### src/rtl/rr_grant_scheduler.sv
// Round-robin scheduler sharing one resource among 2**IDX_W requesters.
// Grants are held while the winner keeps requesting, bounded by MAX_HOLD cycles.
module rr_grant_scheduler #(
    parameter int IDX_W    = 3,
    parameter int MAX_HOLD = 16,
    parameter int CNT_W    = 5
) (
    input  logic                  clk,
    input  logic                  rst_n,
    input  logic                  en,
    input  logic [2**IDX_W-1:0]   req,
    output logic [2**IDX_W-1:0]   grant,
    output logic [IDX_W-1:0]      grant_idx,
    output logic                  grant_valid,
    output logic                  timeout
);

    localparam int unsigned N = 2**IDX_W;
    localparam logic [CNT_W-1:0] HOLD_LAST = CNT_W'(MAX_HOLD - 1);
    localparam logic [N-1:0] ONE = {{(N-1){1'b0}}, 1'b1};

    typedef enum logic [1:0] {
        S_IDLE,
        S_GRANT,
        S_RELEASE
    } state_t;

    state_t             r_state;
    logic [IDX_W-1:0]   r_ptr;
    logic [CNT_W-1:0]   r_hold_cnt;
    logic [N-1:0]       r_grant;
    logic [IDX_W-1:0]   r_grant_idx;
    logic               r_grant_valid;
    logic               r_timeout;

    state_t             w_state_nxt;
    logic [IDX_W-1:0]   w_ptr_nxt;
    logic [CNT_W-1:0]   w_cnt_nxt;
    logic [N-1:0]       w_grant_nxt;
    logic [IDX_W-1:0]   w_idx_nxt;
    logic               w_valid_nxt;
    logic               w_timeout_nxt;

    logic               w_win_found;
    logic [IDX_W-1:0]   w_win_idx;
    logic [IDX_W-1:0]   w_cand;

    // Scan from ptr upward; the index addition wraps modulo N by width.
    always_comb begin
        w_win_found = 1'b0;
        w_win_idx   = '0;
        w_cand      = '0;
        for (int unsigned k = 0; k < N; k++) begin
            w_cand = r_ptr + IDX_W'(k);
            if (!w_win_found && req[w_cand]) begin
                w_win_found = 1'b1;
                w_win_idx   = w_cand;
            end
        end
        if (!en) begin
            w_win_found = 1'b0;
            w_win_idx   = '0;
        end
    end

    always_comb begin
        w_state_nxt   = r_state;
        w_ptr_nxt     = r_ptr;
        w_cnt_nxt     = r_hold_cnt;
        w_grant_nxt   = r_grant;
        w_idx_nxt     = r_grant_idx;
        w_valid_nxt   = r_grant_valid;
        w_timeout_nxt = 1'b0;
        case (r_state)
            S_IDLE, S_RELEASE: begin
                w_cnt_nxt = '0;
                if (w_win_found) begin
                    w_state_nxt = S_GRANT;
                    w_idx_nxt   = w_win_idx;
                    w_grant_nxt = ONE << w_win_idx;
                    w_valid_nxt = 1'b1;
                end else begin
                    w_state_nxt = S_IDLE;
                    w_idx_nxt   = '0;
                    w_grant_nxt = '0;
                    w_valid_nxt = 1'b0;
                end
            end
            S_GRANT: begin
                w_cnt_nxt = r_hold_cnt + 1'b1;
                // A requester drop takes precedence over the hold limit.
                if (!req[r_grant_idx] ||
                    ((MAX_HOLD != 0) && (r_hold_cnt == HOLD_LAST))) begin
                    w_state_nxt   = S_RELEASE;
                    w_ptr_nxt     = r_grant_idx + 1'b1;
                    w_grant_nxt   = '0;
                    w_idx_nxt     = '0;
                    w_valid_nxt   = 1'b0;
                    w_timeout_nxt = req[r_grant_idx];
                end
            end
            default: begin
                w_state_nxt = S_IDLE;
                w_grant_nxt = '0;
                w_idx_nxt   = '0;
                w_valid_nxt = 1'b0;
            end
        endcase
    end

    always_ff @(posedge clk) begin
        if (!rst_n) begin
            r_state       <= S_IDLE;
            r_ptr         <= '0;
            r_hold_cnt    <= '0;
            r_grant       <= '0;
            r_grant_idx   <= '0;
            r_grant_valid <= 1'b0;
            r_timeout     <= 1'b0;
        end else begin
            r_state       <= w_state_nxt;
            r_ptr         <= w_ptr_nxt;
            r_hold_cnt    <= w_cnt_nxt;
            r_grant       <= w_grant_nxt;
            r_grant_idx   <= w_idx_nxt;
            r_grant_valid <= w_valid_nxt;
            r_timeout     <= w_timeout_nxt;
        end
    end

    assign grant       = r_grant;
    assign grant_idx   = r_grant_idx;
    assign grant_valid = r_grant_valid;
    assign timeout     = r_timeout;

endmodule

### config.mk
export PLATFORM = asap7
export DESIGN_NAME = rr_grant_scheduler
export DESIGN_NICKNAME = d
export VERILOG_FILES = /design/src/rtl/rr_grant_scheduler.sv
export SDC_FILE = /design/constraint.sdc
export NUM_CORES = 1
export LEC_CHECK = 0
export BUFFER_PORTS_ARGS = -buffer_cell BUFx2_ASAP7_75t_R
export CAP_MARGIN = 5
export CORE_MARGIN = 1.5
export CORE_UTILIZATION = 40
export CORNER = TC
export DETAILED_ROUTE_END_ITERATION = 8
export PLACE_DENSITY = 0.64
export SETUP_SLACK_MARGIN = 40.0
export SYNTH_ARGS = -nofsm -noshare
export SYNTH_HDL_FRONTEND = slang
export SYNTH_SLANG_ARGS = --single-unit
### constraint.sdc
# times in ps, capacitances in fF
create_clock -name clk -period 410 [get_ports clk]
set_clock_uncertainty 15 [all_clocks]
set_input_delay 0 -clock clk [delete_from_list [all_inputs] [get_ports clk]]
set_output_delay 0 -clock clk [all_outputs]
set_load 0.5 [all_outputs]
==> summary.txt <==
Synth
  • Mapped cell area: 29.9 um2
  • Most common cell in the netlist: NAND2x1
  • Syn Inst Count: ~250
  • Synth top area share: between 20% and 30%
  • Ys flop type: DFFHQNx1
  • Syn nets: 262
  • Ranking of synthesized cells by area: DFFHQNx1 21%, NAND2x1 8.2%, AND2x2 7.0%, OA211x2 7.0%, AOI211x1 5.3%
  • Biggest area consumer among synthesized cells: DFFHQNx1
  • Synthesized flop and latch total: 22
  • Register area share after synthesis: 21.5%
  • Async SR Flop Fraction: 0%
  • Yosys warning count: 1
  • Synth cell types: 39
  • Top cells by count, synth: 28 x NAND2x1, 24 x AND2x2, 24 x INVx1
  • Mean Syn Cell Area: ~0.12 um2

Setup path
  • Worst Path Max Fanout: 6
  • CP Capture Type: flip-flop
  • Crit path launch type: flip-flop
  • Worst EP arrival: 421 ps
  • Cells along the critical path: BUFx6f, BUFx12f, NAND2x2, OA211x2, OR3x1, BUFx3, AO32x1, OA211x2, NOR3x1, AND5x1, AO22x2
  • Worst path most repeated cell: OA211x2
  • Critical path data required time: 436 ps
  • CP max stage cell: DFFHQNx1
  • CP peak stage delay: 71 ps
  • Critical path class: reg -> reg
  • Worst Setup SP: r_ptr[1]$_SDFFE_PN0P_
  • Reg-to-reg startpoint: r_ptr[1]$_SDFFE_PN0P_
  • R2R depth: 11

STA
  • Tcrit/Tclk final: 96.4%
  • Final setup fails: 0
  • Rel. slew slack: 69.8%
  • Setup tns final: 0 ps
  • Slew Limit Fails: 0
  • Min Tclk post-route: between 300 and 400 ps
  • RSZ-0062 raised after global routing: yes
  • Max Clock Freq: about 2500 MHz
  • Slew @ Worst Pin: 96.7 ps
  • Hold Fails Final Rpt: 0

Worst hold path
  • Hold Path Cell Cnt: 5
  • Hold_sp: rst_n
  • Worst hold path type: in -> reg

Layout
  • Filler cell count: 403
  • Non-Filler Instances: 360
  • Nets@finish: 310
  • Area Overhead vs Synth: 20.9%
  • Number of diodes: 0
  • Ratio of cells with drive above 1 in the final layout: 47.0%
  • Finished Cell Area: 36.1 um2

Floorplan
  • Die area: 136 um2
  • Starting Density: 41.6%
  • DIE HEIGHT: 11.6 um
  • DIE WIDTH: 11.6 um
  • IO Count: 24
  • Core area: between 70 and 80 um2
  • Rows: 31

Outcome
  • Status: finished, final reports clean

Pwr
  • VDD IR max: between 1500 and 2000 uV
  • Pleak: 0.0328 uW
  • PwrDens: approximately 7000 nW/um2

Global route
  • Total track usage: about 6%
  • Number of global-route vias before repair: 2358
  • First-pass GRT wire length: ~1100 um
  • Global route total overflow: 0
  • Largest net degree at the start of global routing: 20

Route
  • # DRC: 0
  • Wire per inst: 1.88 um
  • Final WL: 676 um
  • 1st-iter DRT viols: 54
  • Drt pass-1 iters: 4
  • Vias per Instance: 7.21
  • Post-route ant nets: 0
  • Vias after detailed routing: 2597

CTS
  • # H-tree levels: 1
  • Clk sinks: 22
  • Clock latency on the worst-skew pair: 50 ps
  • CTS tree: done
  • Clock slew at reported path FFs: 42 ps
  • Clock root buffer: BUFx2
  • Num CTS Buffers: 3
  • Deepest clock path buffer count: 2

Placement
  • Port Buffers: 23
  • Dpl cell area: 33.3 um2
  • Gpl congestion: 0.566
  • Dpl hpwl: roughly 520 um
  • Placed cell count: 333

Job
  • Max-cap check violation count: 0
-- cells by family (layout without fill, tap and decap cells) --
group | after synthesis | after routing | share of synthesized area, %
compound gates | 70 | 70 | 32.0
xor+xnor | 5 | 5 | 2.68
buf+inv | 40 | 87 | 8.34
flops | 22 | 22 | 21.5
simple gates | 114 | 114 | 35.6
-- report_power, final --
group / switching (uW) / internal, uW
Sequential: 3.94 / 69.7
Combinational: 78.4 / 75.0
Clock: 20.7 / 8.65
Total: 103 / 153
-- metal layers --
metal	global-route usage (%)	wire length, um	vias up
M7	0	0	-
M1	-	-	1022
M3	12.7	336	133
M2	13.6	271	1424
M5	0.819	15	0
M6	0	0	0
M4	1.73	53	18
-- placed cells by master (no fill, tap or decap), types with 10 or more instances in the layout --
cell type and instances:
OA211x2 18, INVx1 24, BUFx2 33, NAND2x1 24, AND4x1 10, AND3x1 15
DFFHQNx1 22, AND2x2 24, BUFx3 20, OR3x1 11
-- path summary, 6_finish.rpt --
| path | end | slack (ps) |
|---|---|---|
| worst max-delay path | grant[3]$_SDFFE_PN0P_ | 15 |
| worst min-delay path | grant[2]$_SDFFE_PN0P_ | 11 |
| worst max register to register | grant[3]$_SDFFE_PN0P_ | 15 |
| worst min register to register | grant[6]$_SDFFE_PN0P_ | 47 |
-- registers in the layout (all words and copies together) (netlist names) --
name	cells
grant_idx	3
r_hold_cnt	5
grant_valid	1
timeout	1
grant	8
r_ptr	3
r_state	1
-- critical path, delay by kind of cell, from the launching register on --
| family | cells | cell delay (ps) |
|---|---|---|
| and+or+nand+nor | 4 | 99 |
| AOI/OAI and AO/OA | 4 | 128 |
| DFF | 1 | 71 |
| buffers and inverters | 3 | 71 |
-- metrics by stage --
stage	power [uW]	hold slack, ps	worst slack (ps)	utilization (%)
3_5_place_dp	209	25.9	0.110	46.4
2_1_floorplan	192	1.69	24.5	-
6_report	256	11.2	14.6	50.3
3_3_place_gp	210	25.9	4.75	46.4
5_1_grt	265	12.2	6.58	50.3
4_1_cts	251	12.4	16.8	49.6
-- cell type report --
cell class,count,area (um2),area share (%)
multi-input cells,189,21.3,59.0
flip-flops and latches,22,6.42,17.7
repair buffers,58,5.19,14.4
well taps,62,1.81,5.00
inverters,25,1.12,3.11
clock buffers,3,0.219,0.605
clock inverters,1,0.0729,0.202
-- repair_timing --
item | in CTS | in global routing
hold buffers | 6 | 0
resized for setup | 9 | 4
pin swaps | 25 | 23
setup buffers | 10 | 4
endpoints found under the setup margin | 11 | 11
cloned | 3 | 0
hold endpoints to repair | 22 | 0
Note: power is estimated with default switching activity, not from simulation.
